$ cat src/rtl/pipeline_pkg.sv
// Shared definitions for the MEM-stage load/store unit.
//  - funct3 encodings for access size/signedness (inst[14:12])
//  - LSU FSM state type
//  - f3_size: maps funct3 to an access size code (0=byte, 1=half, 2=word)
package pipeline_pkg;

    localparam logic [2:0] F3_B  = 3'b000;
    localparam logic [2:0] F3_H  = 3'b001;
    localparam logic [2:0] F3_W  = 3'b010;
    localparam logic [2:0] F3_BU = 3'b100;
    localparam logic [2:0] F3_HU = 3'b101;

    typedef enum logic [1:0] {
        IDLE = 2'd0,
        WAIT = 2'd1,
        HOLD = 2'd2
    } lsu_state_e;

    // Size is carried in funct3[1:0]; any encoding that is not byte or half
    // (including the unused ones) is treated as a full word.
    function automatic logic [1:0] f3_size(input logic [2:0] f3);
        case (f3[1:0])
            F3_B[1:0]: return 2'd0;
            F3_H[1:0]: return 2'd1;
            default:   return 2'd2;
        endcase
    endfunction

endpackage

$ cat src/rtl/lsu_align.sv
// Combinational lane logic for the LSU.
//  i_funct3   in  3      access size/signedness
//  i_off      in  2      byte offset within the word (addr[1:0])
//  i_wsrc     in  Width  store source data (rs2)
//  i_rdata    in  Width  raw read word from memory
//  o_be       out Width/8 byte enables
//  o_wdata    out Width  lane-replicated store data
//  o_ldata    out Width  extracted and extended load value
//  o_misalign out 1      access not naturally aligned for its size
module lsu_align
    import pipeline_pkg::*;
#(
    parameter int Width = 32
) (
    input  logic [2:0]         i_funct3,
    input  logic [1:0]         i_off,
    input  logic [Width-1:0]   i_wsrc,
    input  logic [Width-1:0]   i_rdata,
    output logic [Width/8-1:0] o_be,
    output logic [Width-1:0]   o_wdata,
    output logic [Width-1:0]   o_ldata,
    output logic               o_misalign
);

    logic [Width-1:0] w_r;
    logic             w_uns;

    // Shift the addressed byte lane down to bit 0 before extending.
    assign w_r   = i_rdata >> {i_off, 3'b000};
    assign w_uns = i_funct3[2];

    always_comb begin
        o_be       = '0;
        o_wdata    = '0;
        o_ldata    = '0;
        o_misalign = 1'b0;
        case (f3_size(i_funct3))
            2'd0: begin
                o_be    = 4'b0001 << i_off;
                o_wdata = {4{i_wsrc[7:0]}};
                o_ldata = {{24{w_r[7] & ~w_uns}}, w_r[7:0]};
            end
            2'd1: begin
                o_be       = 4'b0011 << i_off;
                o_wdata    = {2{i_wsrc[15:0]}};
                o_ldata    = {{16{w_r[15] & ~w_uns}}, w_r[15:0]};
                o_misalign = i_off[0];
            end
            default: begin
                o_be       = 4'b1111;
                o_wdata    = i_wsrc;
                o_ldata    = w_r;
                o_misalign = (i_off != 2'b00);
            end
        endcase
    end

endmodule

$ cat src/rtl/mem_stage_lsu.sv
// MEM-stage load/store unit for the 5-stage RV32I pipeline.
// Issues one req/ack data-memory transaction per MEM-stage load or store,
// stalls IF..MEM while memory has not acknowledged, and formats load data
// for the MEM/WB register.
//  clk_i, rst_ni            clock, async active-low reset
//  MemRen_MEM, MemWen_MEM   load / store in MEM (store wins if both)
//  funct3_MEM, alu_MEM      access size/sign, byte address
//  rs2_MEM                  store data
//  pipe_stall_i             external hazard stall holding MEM
//  dmem_*                   memory request port (ack same-cycle rdata)
//  dataR                    formatted load result (0 for stores/idle)
//  stall_o                  hold IF..MEM while waiting for ack
//  misalign_o               misaligned access, not issued
module mem_stage_lsu
    import pipeline_pkg::*;
#(
    parameter int Width = 32
) (
    input  logic               clk_i,
    input  logic               rst_ni,
    input  logic               MemRen_MEM,
    input  logic               MemWen_MEM,
    input  logic [2:0]         funct3_MEM,
    input  logic [Width-1:0]   alu_MEM,
    input  logic [Width-1:0]   rs2_MEM,
    input  logic               pipe_stall_i,
    output logic               dmem_req_o,
    output logic               dmem_we_o,
    output logic [Width-1:0]   dmem_addr_o,
    output logic [Width/8-1:0] dmem_be_o,
    output logic [Width-1:0]   dmem_wdata_o,
    input  logic               dmem_ack_i,
    input  logic [Width-1:0]   dmem_rdata_i,
    output logic [Width-1:0]   dataR,
    output logic               stall_o,
    output logic               misalign_o
);

    lsu_state_e r_state, w_next;

    logic [Width-1:0]   r_addr, r_wdata, r_rdata;
    logic [Width/8-1:0] r_be;
    logic [2:0]         r_funct3;
    logic [1:0]         r_off;
    logic               r_we;

    logic               w_in_wait, w_access, w_load, w_latch, w_cap;
    logic [2:0]         w_f3;
    logic [1:0]         w_off;
    logic [Width/8-1:0] w_be;
    logic [Width-1:0]   w_wdata, w_ldata, w_fmt;
    logic               w_mis;

    assign w_in_wait = (r_state == WAIT);
    assign w_access  = MemRen_MEM | MemWen_MEM;

    // While waiting, the MEM inputs may already belong to something else, so
    // formatting of the returning word uses the latched access descriptor.
    assign w_f3   = w_in_wait ? r_funct3 : funct3_MEM;
    assign w_off  = w_in_wait ? r_off    : alu_MEM[1:0];
    assign w_load = w_in_wait ? ~r_we    : ~MemWen_MEM;
    assign w_fmt  = w_load ? w_ldata : '0;

    lsu_align #(.Width(Width)) u_align (
        .i_funct3   (w_f3),
        .i_off      (w_off),
        .i_wsrc     (rs2_MEM),
        .i_rdata    (dmem_rdata_i),
        .o_be       (w_be),
        .o_wdata    (w_wdata),
        .o_ldata    (w_ldata),
        .o_misalign (w_mis)
    );

    always_comb begin
        w_next       = r_state;
        w_latch      = 1'b0;
        w_cap        = 1'b0;
        dmem_req_o   = 1'b0;
        dmem_we_o    = 1'b0;
        dmem_addr_o  = '0;
        dmem_be_o    = '0;
        dmem_wdata_o = '0;
        dataR        = '0;
        stall_o      = 1'b0;
        misalign_o   = 1'b0;
        case (r_state)
            IDLE: begin
                if (w_access) begin
                    if (w_mis) begin
                        misalign_o = 1'b1;
                    end else begin
                        dmem_req_o   = 1'b1;
                        dmem_we_o    = MemWen_MEM;
                        dmem_addr_o  = {alu_MEM[Width-1:2], 2'b00};
                        dmem_be_o    = w_be;
                        dmem_wdata_o = MemWen_MEM ? w_wdata : '0;
                        if (dmem_ack_i) begin
                            dataR = w_fmt;
                            w_cap = 1'b1;
                            if (pipe_stall_i) w_next = HOLD;
                        end else begin
                            stall_o = 1'b1;
                            w_latch = 1'b1;
                            w_next  = WAIT;
                        end
                    end
                end
            end
            WAIT: begin
                dmem_req_o   = 1'b1;
                dmem_we_o    = r_we;
                dmem_addr_o  = r_addr;
                dmem_be_o    = r_be;
                dmem_wdata_o = r_wdata;
                if (dmem_ack_i) begin
                    dataR  = w_fmt;
                    w_cap  = 1'b1;
                    w_next = pipe_stall_i ? HOLD : IDLE;
                end else begin
                    stall_o = 1'b1;
                end
            end
            HOLD: begin
                // Access already completed; replay the result, never reissue.
                dataR = r_rdata;
                if (!pipe_stall_i) w_next = IDLE;
            end
            default: w_next = IDLE;
        endcase
        // In reset the state is already IDLE, but IDLE decodes the live MEM
        // inputs combinationally; force everything quiet until reset lifts.
        if (!rst_ni) begin
            w_next       = IDLE;
            w_latch      = 1'b0;
            w_cap        = 1'b0;
            dmem_req_o   = 1'b0;
            dmem_we_o    = 1'b0;
            dmem_addr_o  = '0;
            dmem_be_o    = '0;
            dmem_wdata_o = '0;
            dataR        = '0;
            stall_o      = 1'b0;
            misalign_o   = 1'b0;
        end
    end

    always_ff @(posedge clk_i or negedge rst_ni) begin
        if (!rst_ni) begin
            r_state  <= IDLE;
            r_addr   <= '0;
            r_wdata  <= '0;
            r_rdata  <= '0;
            r_be     <= '0;
            r_funct3 <= '0;
            r_off    <= '0;
            r_we     <= 1'b0;
        end else begin
            r_state <= w_next;
            if (w_latch) begin
                r_addr   <= {alu_MEM[Width-1:2], 2'b00};
                r_wdata  <= MemWen_MEM ? w_wdata : '0;
                r_be     <= w_be;
                r_funct3 <= funct3_MEM;
                r_off    <= alu_MEM[1:0];
                r_we     <= MemWen_MEM;
            end
            if (w_cap) r_rdata <= w_fmt;
        end
    end

endmodule

$ cat config.mk
export PLATFORM = ihp-sg13g2
export DESIGN_NAME = mem_stage_lsu
export DESIGN_NICKNAME = d
export VERILOG_FILES = /design/src/rtl/pipeline_pkg.sv /design/src/rtl/lsu_align.sv /design/src/rtl/mem_stage_lsu.sv
export SDC_FILE = /design/constraint.sdc
export NUM_CORES = 1
export LEC_CHECK = 0
export ABC_AREA = 0
export BUFFER_PORTS_ARGS = -buffer_cell sg13g2_buf_2
export CORE_ASPECT_RATIO = 1.25
export CORE_MARGIN = 25
export CORE_UTILIZATION = 49
export CTS_CLUSTER_SIZE = 8
export DETAILED_ROUTE_END_ITERATION = 8
export HOLD_SLACK_MARGIN = 0.08
export PLACE_DENSITY_LB_ADDON = 0.2
export SLEW_MARGIN = 20
export SYNTH_ARGS = -nofsm -noshare
export SYNTH_HDL_FRONTEND = slang
export SYNTH_SLANG_ARGS = --single-unit
export TNS_END_PERCENT = 20
$ cat constraint.sdc
create_clock -name clk_i -period 1.5 [get_ports clk_i]
set_clock_uncertainty 0.2 [all_clocks]
set_input_delay 0.15 -clock clk_i [delete_from_list [all_inputs] [get_ports clk_i]]
set_output_delay 0.15 -clock clk_i [all_outputs]
set_load 0.02 [all_outputs]
After elaboration in Yosys (flattened, before gate mapping):

Index checks and enable logic that the tools add are counted.

* register bits after elaboration: 106
* output and inout port bits: 104
* input port bits: 105
* word-level logic and storage cells: 91

* muxes and demuxes: 60
* eq/ne operators: 9
* bitwise operators: 6
* shifts and indexed selects: 3
* reduce and logical (&&, ||, !) cells: 5

Operator list (count)
* two-way mux 32 bit: 12
* one-hot mux 32 bit (2 select lines): 4
* one-hot mux 32 bit (3 select lines): 1
* >> shifter 32 x 5 -> 32 bit: 1
* two-way mux 1 bit: 21
* two-way mux 2 bit: 9
* one-hot mux 4 bit (2 select lines): 2
* two-way mux 4 bit: 3
* != test 3 bit, second input constant: 4
* one-hot mux 1 bit (2 select lines): 5
* equality test 2 x 1 -> 1 bit, second input constant: 3
* zero test 2 bit: 3
* one-hot mux 2 bit (3 select lines): 1
* AND reduction 5 bit: 1
* != test 4 bit, second input constant: 1
* one-hot mux 2 bit (2 select lines): 1
* << shifter 1 x 2 -> 4 bit, first input constant: 1
* << shifter 2 x 2 -> 4 bit, first input constant: 1
* two-way mux 3 bit: 1
* NOT 1 bit: 3
* bitwise AND 1 bit: 2
* equality test 2 bit, second input constant: 1
* nonzero test 2 bit: 1
* OR 1 bit: 1

Depth between registers and ports, before layout:

Gate-level depths: netlist of run 1.

* word-level depth: 12
* mapped depth: 11
* depth with buffers taken out: 6

Modules after synthesis:

From an unflattened synthesis of run 1, not the netlist that was laid out.

* cells, all modules: 757
* area total of the unflattened synthesis: 12152.4 sq um

Modules (own cells, without submodules)
* mem_stage_lsu: area each 10115.2 sq um, times used 1, cells each 561
* lsu_align: area each 2037.2 sq um, times used 1, cells each 196

Worst setup path before layout of run 1:

Ideal clock, no wire load.

* path type: register to output
* start: reg r_state[0]
* end: out dataR[25]
* data required time: 1.150 ns
* arrival: 1.433 ns
* setup slack: -0.283 ns
* buffers on the path: 4
* stages on the path, launching flop included: 11
* cells stage by stage: dfrbpq_1 -> nor2b_2 -> buf_4 -> mux2_1 -> buf_8 -> mux4_1 -> and4_1 -> o21ai_1 -> buf_4 -> buf_8 -> nand3_1

* word-level cells in the longest chain between the ends: 12
* elaborated cells between the ends (all ways): 24
* classes of those cells: eq/ne (4); shift (1); mux (12); bitwise (3); reduce/logical (4)

RTL lines
* from (decl): RTL line mem_stage_lsu.sv:39 `lsu_state_e r_state, w_next;`
* from (signal assigned): RTL line mem_stage_lsu.sv:159 `r_state <= w_next;`
* parallel branches: the longest is 10 deep, another holds >> shifter 32 x 5 -> 32 bit
* one-hot mux 32 bit (3 select lines) (*): RTL line mem_stage_lsu.sv:87 `case (r_state)`
* two-way mux 32 bit (*): RTL line mem_stage_lsu.sv:133 `if (!rst_ni) begin`
* to (decl): RTL line mem_stage_lsu.sv:34 `output logic [Width-1:0] dataR,`

Mark *: on every way between the ends.

Worst setup path after layout of run 1:

* start: reg r_state[0]
* end: out dataR[28]

The elaborated chain is that of the path after synthesis.

==> results of run 1 <==
-- metrics by stage --
step                      power (W)  cell area, µm²  hold WS [ns]
after floorplan             0.00611           12000        0.0366
after global placement      0.00682           15300        0.0726
after detailed placement    0.00686           15300        0.0767
after CTS                   0.00965           18200        0.0814
after global routing         0.0102           18800        0.0990
final                       0.00981           18800        0.0831
-- placed cells by master, fill, tap and decap left out --
cell type and instances:
sg13g2_a21o_1 19, sg13g2_a21oi_1 8, sg13g2_a21oi_2 10, sg13g2_a22oi_1 95, sg13g2_and2_1 2, sg13g2_and3_2 1, sg13g2_and4_1 2, sg13g2_buf_1 183
sg13g2_buf_16 21, sg13g2_buf_2 218, sg13g2_buf_4 17, sg13g2_buf_8 64, sg13g2_dfrbpq_1 104, sg13g2_dfrbpq_2 2, sg13g2_dlygate4sd3_1 87, sg13g2_inv_1 33
sg13g2_mux2_1 90, sg13g2_mux2_2 8, sg13g2_mux4_1 1, sg13g2_nand2_1 134, sg13g2_nand2_2 21, sg13g2_nand2b_1 4, sg13g2_nand2b_2 1, sg13g2_nand3_1 31
sg13g2_nand4_1 1, sg13g2_nor2_1 62, sg13g2_nor2_2 20, sg13g2_nor2b_1 6, sg13g2_nor2b_2 1, sg13g2_nor3_1 3, sg13g2_nor3_2 2, sg13g2_nor4_1 1
sg13g2_o21ai_1 28, sg13g2_tielo 2
-- critical path, delay by kind of cell (launching register included) --
family	cells	cell delay, ns
buffers and inverters	4	0.50
AO/OA/AOI/OAI	3	0.30
AND/OR/NAND/NOR	2	0.28
flip-flops	1	0.19
multiplexers	1	0.19
-- cell families (layout without fill, tap and decap cells) --
| logic type | Yosys count | after routing | synth area share |
|---|---|---|---|
| multiplexers | 99 | 99 | 0.154 |
| buffers and inverters | 96 | 623 | 0.0694 |
| other | 1 | 2 | 0.000616 |
| AO/OA/AOI/OAI | 160 | 160 | 0.144 |
| flip-flops | 106 | 106 | 0.441 |
| AND/OR/NAND/NOR | 292 | 292 | 0.191 |
-- state kept, by name, summed over array words and instances (netlist names) --
register,flops
r_off,2
r_wdata,32
r_rdata,32
r_funct3,3
r_state,2
r_we,1
r_addr,30
r_be,4
-- layer usage --
layer	vias up	wire [µm]	global-route usage
Metal5	-	13	0
Metal4	2	2730	0.00891
Metal3	335	14800	0.158
Metal2	3641	19300	0.289
Metal1	3743	-	-
-- how the worst max path moves through the flow --
stage / from / slack, ns / end / cells past startpoint
2_1_floorplan: r_state[0] / -0.22 / dataR[25] / 10
3_3_place_gp: r_state[0] / -0.22 / dataR[29] / 10
3_5_place_dp: r_state[0] / -0.30 / dataR[28] / 10
4_1_cts: r_state[0] / -0.56 / dataR[23] / 10
5_1_grt: r_state[0] / -0.73 / dataR[28] / 10
6_report: r_state[0] / -0.61 / dataR[28] / 10
-- cell type report --
type / count / area [µm²] / share of cell area
timing repair buffer: 564 / 6620 / 0.352
multi-input combinational: 551 / 5990 / 0.318
sequential: 106 / 5200 / 0.276
clock buffer: 26 / 815 / 0.0433
inverter: 27 / 147 / 0.00781
clock inverter: 6 / 32.7 / 0.00174
tie: 2 / 14.5 / 0.000772
-- what timing repair did --
item                                   CTS  global route
setup endpoints to repair              207           208
endpoints found under the hold margin   88             0
setup buffers                           14            21
gates resized for setup                 72            59
hold buffers                            87             0
pin swaps                               26            52
-- power groups by stage --
stage	logic, W	registers (W)	clock network [W]
5_1_grt	0.00237	0.00514	0.00266
3_5_place_dp	0.00176	0.00510	0
2_1_floorplan	0.00109	0.00502	0
6_report	0.00221	0.00509	0.00252
4_1_cts	0.00201	0.00508	0.00255
3_3_place_gp	0.00172	0.00510	0
==> run summary, run 1 <==
The run finished, with violations left. The final reports fail on max-fanout violations, negative setup slack. The depth of the worst hold-timing path is 2. The max-fanout violation count came out at 1. The number of different library cells in the post-synthesis netlist is 30. The wire length of the first global-routing pass is roughly 53000 µm. Once routing completed, OpenROAD measured the worst setup slack at -0.609 ns. The endpoint identified for the worst register-to-register timing path is r_wdata[3].

For this run, the number of standard cells in the final layout without fillers is 1282. The congestion estimate from routability-driven global placement came to just over 0.6. Counting I/O delays and the setup requirement, the final critical path takes about 2.1 ns. The prevailing post-synth register cell is sg13g2_dfrbpq_1. Port buffering added 206 buffers.

The overall overflow remaining after global route is 0. The number of endpoints failing setup at the final stage came out at ~210. At the worst endpoint, the arrival time is 1.76 ns. STA puts the critical path data required time at between 1 and 1.5 ns. The average vias per placed instance is ~6.0.

In this run the tightest slew margin relative to its limit is 0.899. The type of the worst min-delay path is flip-flop to flip-flop. For this floorplan the total number of well-tap instances is 0. The net switching power is about 0.0021 W. The number of max-slew violations in the final report is 0. The minimum setup slack among reg-to-reg paths is -0.36 ns. STA classifies the critical path startpoint as a flip-flop. The synthesized cell area is 11800 µm². The via count of the routed design is 7721.

The post-layout net count is between 1k and 1.5k. The clock insertion delay at the later pin of the skew report is roughly 0.30 ns. The count of synthesis-stage warnings from yosys came out at 1. The critical path in this run is classified as flip-flop to output port. Buffers inserted during clock tree synthesis total 17. The floorplan step defined a die boundary enclosing between 40000 and 50000 µm². The signed area change from the synthesized netlist to the final layout is 59.5%. The launch point of the worst hold path is r_wdata[6]. The number of rows in the core area came out at 45. A synthesized cell averages between 15 and 20 µm². In the routed design, unresolved DRC markers number 0. The TritonCTS clock tree is built. For this run, the slowest stage of the critical path takes roughly 0.19 ns. The final count of hold timing violations came to 0.

The peak supply drop came out at 13.4 mV. The critical path goes through nor2b_2 > buf_8 > mux2_2 > o21ai_1 > a22oi_1 > o21ai_1 > buf_4 > buf_8 > nand3_1 > buf_2. The die boundary height is approximately 220 µm. For this configuration, the core starts out at a cell density of 0.501. The proportion of power drawn by the clock network came out at 0.257. The share of the synthesized area in the top cell type came out at 0.441.

The power per cell area came out at 522 nW/µm². Among all cell types in the netlist, the one instantiated most often is sg13g2_nand2_1. In the final layout, the share of cells above drive strength 1 is 0.301.

Of the total power, combinational logic draws 0.225. The detail route stage leaves a number of antenna-violating nets equal to 0. The number of max-cap violations is 0. The number of H-tree levels is 4.

The clock-pin slew on the worst setup and hold paths came out at 0.03 ns. The boundary pin count is ~210. The largest net degree at the start of global routing is 17.

The detailed placer's ending HPWL came out at approximately 27000 µm. The achievable clock frequency came out at around 470 MHz. The final standard cell utilization of the core came out at 0.800. In this run the standard cell core region covers between 20000 and 25000 µm².

The total leakage power came out at about 500 nW. Setup repair after global routing could not meet its margin everywhere. The ratio of final minimum period to clock period came out at 1.41. The portion of total power attributed to sequential cells came out at 0.519. The overall routed net length came out at between 30000 and 40000 µm.

The die outline width is about 190 µm. The final-layout fill cell count is between 800 and 900. The maximum fanout along the worst path is 5. The aggregate negative setup slack is -77.86 ns. The number of cell instances on the worst register-to-register path is 13. STA classifies the critical path endpoint as an output port. Counting tap cells, the placed design contains a total of roughly 1.1k instances. The total routing resource utilization after global routing came out at 0.110.

After detailed routing, the average wire length per cell comes to about 29 µm. The transition at the pin with the smallest max-transition slack came out at 0.253 ns. The cell-internal power is slightly below 0.008 W. The number of inserted diodes is 0. The share of synthesized area occupied by flip-flops and latches is 0.441. The number of synthesized register bits is 106. The initial antenna violation count came out at 0. The largest total area in the synthesized netlist belongs to sg13g2_dfrbpq_1. The count of clock tree sinks is approximately 110.

After the first detailed-routing iteration, the DRC count stood at approximately 530. The slowest library cell on the worst path is sg13g2_dfrbpq_2. The startpoint of the most critical register-to-register path is r_state[0]. The number of optimization iterations in the first detailed-route pass is 5. The number of global-route vias before repair came to 7427. For hold timing, the worst endpoint is r_wdata[6].

In the post-synthesis netlist, the biggest area contributors are sg13g2_dfrbpq_1 (44%), sg13g2_mux2_1 (15%), sg13g2_nand2_1 (9.5%). After synthesis, the most frequently instantiated cells are sg13g2_nand2_1 (154), sg13g2_dfrbpq_1 (106), sg13g2_mux2_1 (97). The switching share of power is 0.215. No sink is reached through more buffers than the 2 on the longest clock path. Timing analysis after detailed placement gives a worst setup slack of -0.301 ns. The number of instances in the synthesized netlist came out at 754. The tree is rooted in a sg13g2_buf_8.
(Power assumes the default switching activity.)
==> run 2, diff against run 1 <==
==> constraint.sdc (replaced) <==
create_clock -name clk_i -period 1.5 [get_ports clk_i]
set_clock_uncertainty 0.2 [all_clocks]
set_input_delay 0 -clock clk_i [delete_from_list [all_inputs] [get_ports clk_i]]
set_output_delay 0 -clock clk_i [all_outputs]
set_load 0.02 [all_outputs]
==> run 2 against run 1 <==
  * Core utilization increased by 0.89 points
  * Sequential share of layout area decreased by 0.30 points
  * Critical path type unchanged
  * Wire length increased by 5.4%
  * Non-clock buffer count decreased by 22
  * The flow still finishes with violations (max-fanout violations, negative setup slack)
==> run summary, run 2 (same netlist as run 1, synthesis figures left out) <==
The run finished, with violations left. The checks that failed: max-fanout violations, negative setup slack. Leaving out fill and tap cells, the most frequent cell in the layout is sg13g2_buf_2. The relative slew slack is 0.904 (+0.00500). The layout cell share with drive strength beyond 1 came out at 0.309 (+0.00788). The via count of the routed design came out at 7697 (-0.31%). The Metal4 routed wirelength came to 2970 µm (+8.8%). By startpoint and endpoint, the worst setup path is classified as flip-flop to output port. The final count of hold timing violations is 0 (unchanged). The clock insertion delay at the later pin of the skew report is 0.30 ns (about the same).

The final standard cell utilization of the core is 0.809 (+0.00887). The number of max-slew violations in the final report was 0 (unchanged). The number of endpoints failing setup at the final stage was 206 (-0.96%). The initial antenna violation count is 0 (unchanged).

The number of inserted diodes is 0 (unchanged). The routability congestion estimate came out at 0.581 (-4.4%). The average vias per placed instance came to 6.11 (+1.5%).

The data arrival time of the critical path is 1.79 ns (+0.03 ns). The cell-internal power was 0.00770 W (about the same). Setup repair after global routing could not meet its margin everywhere. The achievable clock frequency was 502 MHz (+5.8%). The wire length of the first global-routing pass is 54800 µm (+2.9%). The number of global-route vias before repair was 7378 (-0.66%). TritonCTS built the clock tree. The max-fanout violation count is 1 (unchanged). The detailed-route DRC error count came to 0 (unchanged). The area of the core region is 23500 µm² (unchanged).

The net switching power came out at 0.00210 W (-0.20%). The maximum clock path buffer count came out at 2 (unchanged). The peak supply drop came out at 16.9 mV (+26%).

The post-route Metal2 wirelength came out at 21000 µm (+8.9%). The largest net degree at the start of global routing came to 17 (unchanged). The remaining antenna violation count after routing is 0 (unchanged). In this run the worst hold path is classified as input port to flip-flop. The count of clock tree sinks was 106 (unchanged). The critical path capture point type is an output port. The smallest setup slack after layout came out at -0.493 ns (+0.116 ns). The shortest clock period the worst path allows after layout came out at 1.99 ns (-0.116 ns). The die boundary height was 223 µm (unchanged). The largest registers in the layout are r_rdata (32), r_wdata (32), r_addr (30). The final-layout fill cell count came out at 828 (-5.8%). The number of optimization iterations in the first detailed-route pass is 5 (unchanged). The overall routed net length came out at 38800 µm (+5.4%). The number of H-tree levels is 4 (unchanged). The number of max-cap violations is 0 (unchanged). The quantity of I/O buffers inserted on ports came out at 206 (unchanged). The die outline width was 189 µm (unchanged). The clock-pin slew on the worst setup and hold paths is 0.03 ns (about the same). The delay of the slowest cell on the worst path was 0.20 ns (about the same). The maximum fanout along the worst path is 8 (+3).

Among all stages on the critical path, the largest delay is contributed by sg13g2_mux2_2. The starting density of the core was 0.501 (unchanged). The post-placement cell area is 14800 µm² (-3.8%). The initial DRC count came to 682 (+29%).

The data required time of the worst path is 1.30 ns (+0.15 ns). The combinational share of power is 0.225 (about the same). The portion of total power attributed to sequential cells is 0.520 (about the same). The detailed-routed wire length on Metal3 is 14900 µm (+0.18%). The detailed-route wire length per cell came to 30.9 µm (+7.3%). The post-layout net count came out at 1352 (-1.6%). STA classifies the critical path startpoint as a flip-flop. The proportion of power drawn by the clock network came out at 0.255 (-0.002). The overall overflow remaining after global route is 0 (unchanged). The power per cell area is 516 nW/µm² (-1.2%). The total routing resource utilization after global routing was 0.115 (+0.00441). The floorplan die area came out at 42200 µm² (unchanged). The summed area of non-filler cells in the final layout came out at 19000 µm² (+1.1%).

The number of rows in the core area came out at 45 (unchanged). The switching share of power is 0.215 (-0.000265). The dominant delay contributor by cell family on the critical path is buffers and inverters. The total leakage power came out at 506 nW (+0.25%). In the layout the commonest cells are sg13g2_buf_2 (225), sg13g2_dlygate4sd3_1 (140), sg13g2_nand2_1 (131).

The boundary pin count came to 209 (unchanged). Traced cell by cell, the critical path runs through nor2b_2 > buf_1 > mux2_2 > mux4_1 > and4_1 > o21ai_1 > buf_8 > buf_4 > nand3_1 > buf_2. The detailed placer's ending HPWL is 25600 µm (-3.7%). The ratio of final minimum period to clock period came out at 1.33 (-0.0771).

The transition at the pin with the smallest max-transition slack was 0.240 ns (-0.0125 ns). The number of well-tap cells placed is 0 (unchanged). The number of clock buffers inserted by TritonCTS came out at 17 (unchanged). The number of buffer and inverter stages on the critical path is 4 (unchanged). The cell sitting at the root of the clock tree is a sg13g2_buf_8.

The signed area change from the synthesized netlist to the final layout is 61.3%.
## run 2: cell count changes in the layout (fill, tap and decap cells not counted)
| cell | previous run | this run |
|---|---|---|
| sg13g2_buf_2 | 218 | 225 |
| sg13g2_a21o_1 | 19 | 18 |
| sg13g2_nor3_2 | 2 | 3 |
| sg13g2_buf_1 | 183 | 103 |
| sg13g2_buf_16 | 21 | 18 |
| sg13g2_nor2_2 | 20 | 13 |
| sg13g2_nand2_2 | 21 | 24 |
| sg13g2_nor3_1 | 3 | 2 |
| sg13g2_mux2_1 | 90 | 89 |
| sg13g2_dlygate4sd3_1 | 87 | 140 |
| sg13g2_mux2_2 | 8 | 9 |
| sg13g2_nand2_1 | 134 | 131 |
| sg13g2_nor2_1 | 62 | 69 |
| sg13g2_a21o_2 | 0 | 1 |
## run 2: worst reg2reg max path: cells and delay by family, from the launching register on
family	cells	stage delay (ns)
DFF	1	0.18
AOI/OAI and AO/OA	1	0.15
muxes	2	0.33
buffers and inverters	5	0.46
and+or+nand+nor	3	0.32
## run 2: area by class of cell
class / instances / area [µm²] / area share
inverters: 27 / 147 / 0.00773
repair buffers: 542 / 6840 / 0.360
clock buffers: 25 / 807 / 0.0424
flip-flops and latches: 106 / 5200 / 0.273
tie cells: 2 / 14.5 / 0.000763
multi-input cells: 551 / 5980 / 0.315
clock inverters: 6 / 32.7 / 0.00172
## run 2: path summary, 6_finish.rpt
check	from	end	slack [ns]	cells after the start
min in group asynchronous	rst_ni	r_state[1]	0.18	2
worst min-delay path	rst_ni	r_rdata[9]	0.06	8
max in group asynchronous	rst_ni	r_addr[16]	0.12	6
worst min register to register	r_wdata[3]	r_wdata[3]	0.09	2
worst max register to register	r_state[0]	r_rdata[29]	-0.25	11
worst max-delay path	r_state[0]	dataR[25]	-0.49	10
## run 2: power groups by stage
stage | logic (W) | clock network [W] | registers, W
6_report | 0.00221 | 0.00250 | 0.00510
5_1_grt | 0.00237 | 0.00265 | 0.00515
4_1_cts | 0.00202 | 0.00253 | 0.00508
3_5_place_dp | 0.00173 | 0 | 0.00509
3_3_place_gp | 0.00169 | 0 | 0.00510
2_1_floorplan | 0.00106 | 0 | 0.00502
## run 2: through the flow
stage               instances  total power (W)  TNS, ns  hold slack (ns)  worst slack, ns
detailed placement       1050          0.00683   -20.25          -0.0418           -0.177
global placement         1050          0.00679   -13.08          -0.0371           -0.123
finish                   1259          0.00981   -43.36           0.0620           -0.493
CTS                      1238          0.00963   -40.28           0.0197           -0.434
floorplan                 755          0.00609    -4.20           -0.113          -0.0913
global route             1259           0.0102   -65.88           0.0520           -0.599
## run 2: repair_timing
action	in CTS	in global routing
setup endpoints to repair	206	235
setup buffers	22	20
gates resized for setup	62	80
hold endpoints to repair	141	9
hold buffers	135	5
pin swaps	13	22
## run 2: per-layer routing
layer | part of all wire | GRT usage
Metal3 | 0.38 | 0.155
Metal4 | 0.076 | 0.00611
Metal2 | 0.54 | 0.316
Metal5 | 0 | 0
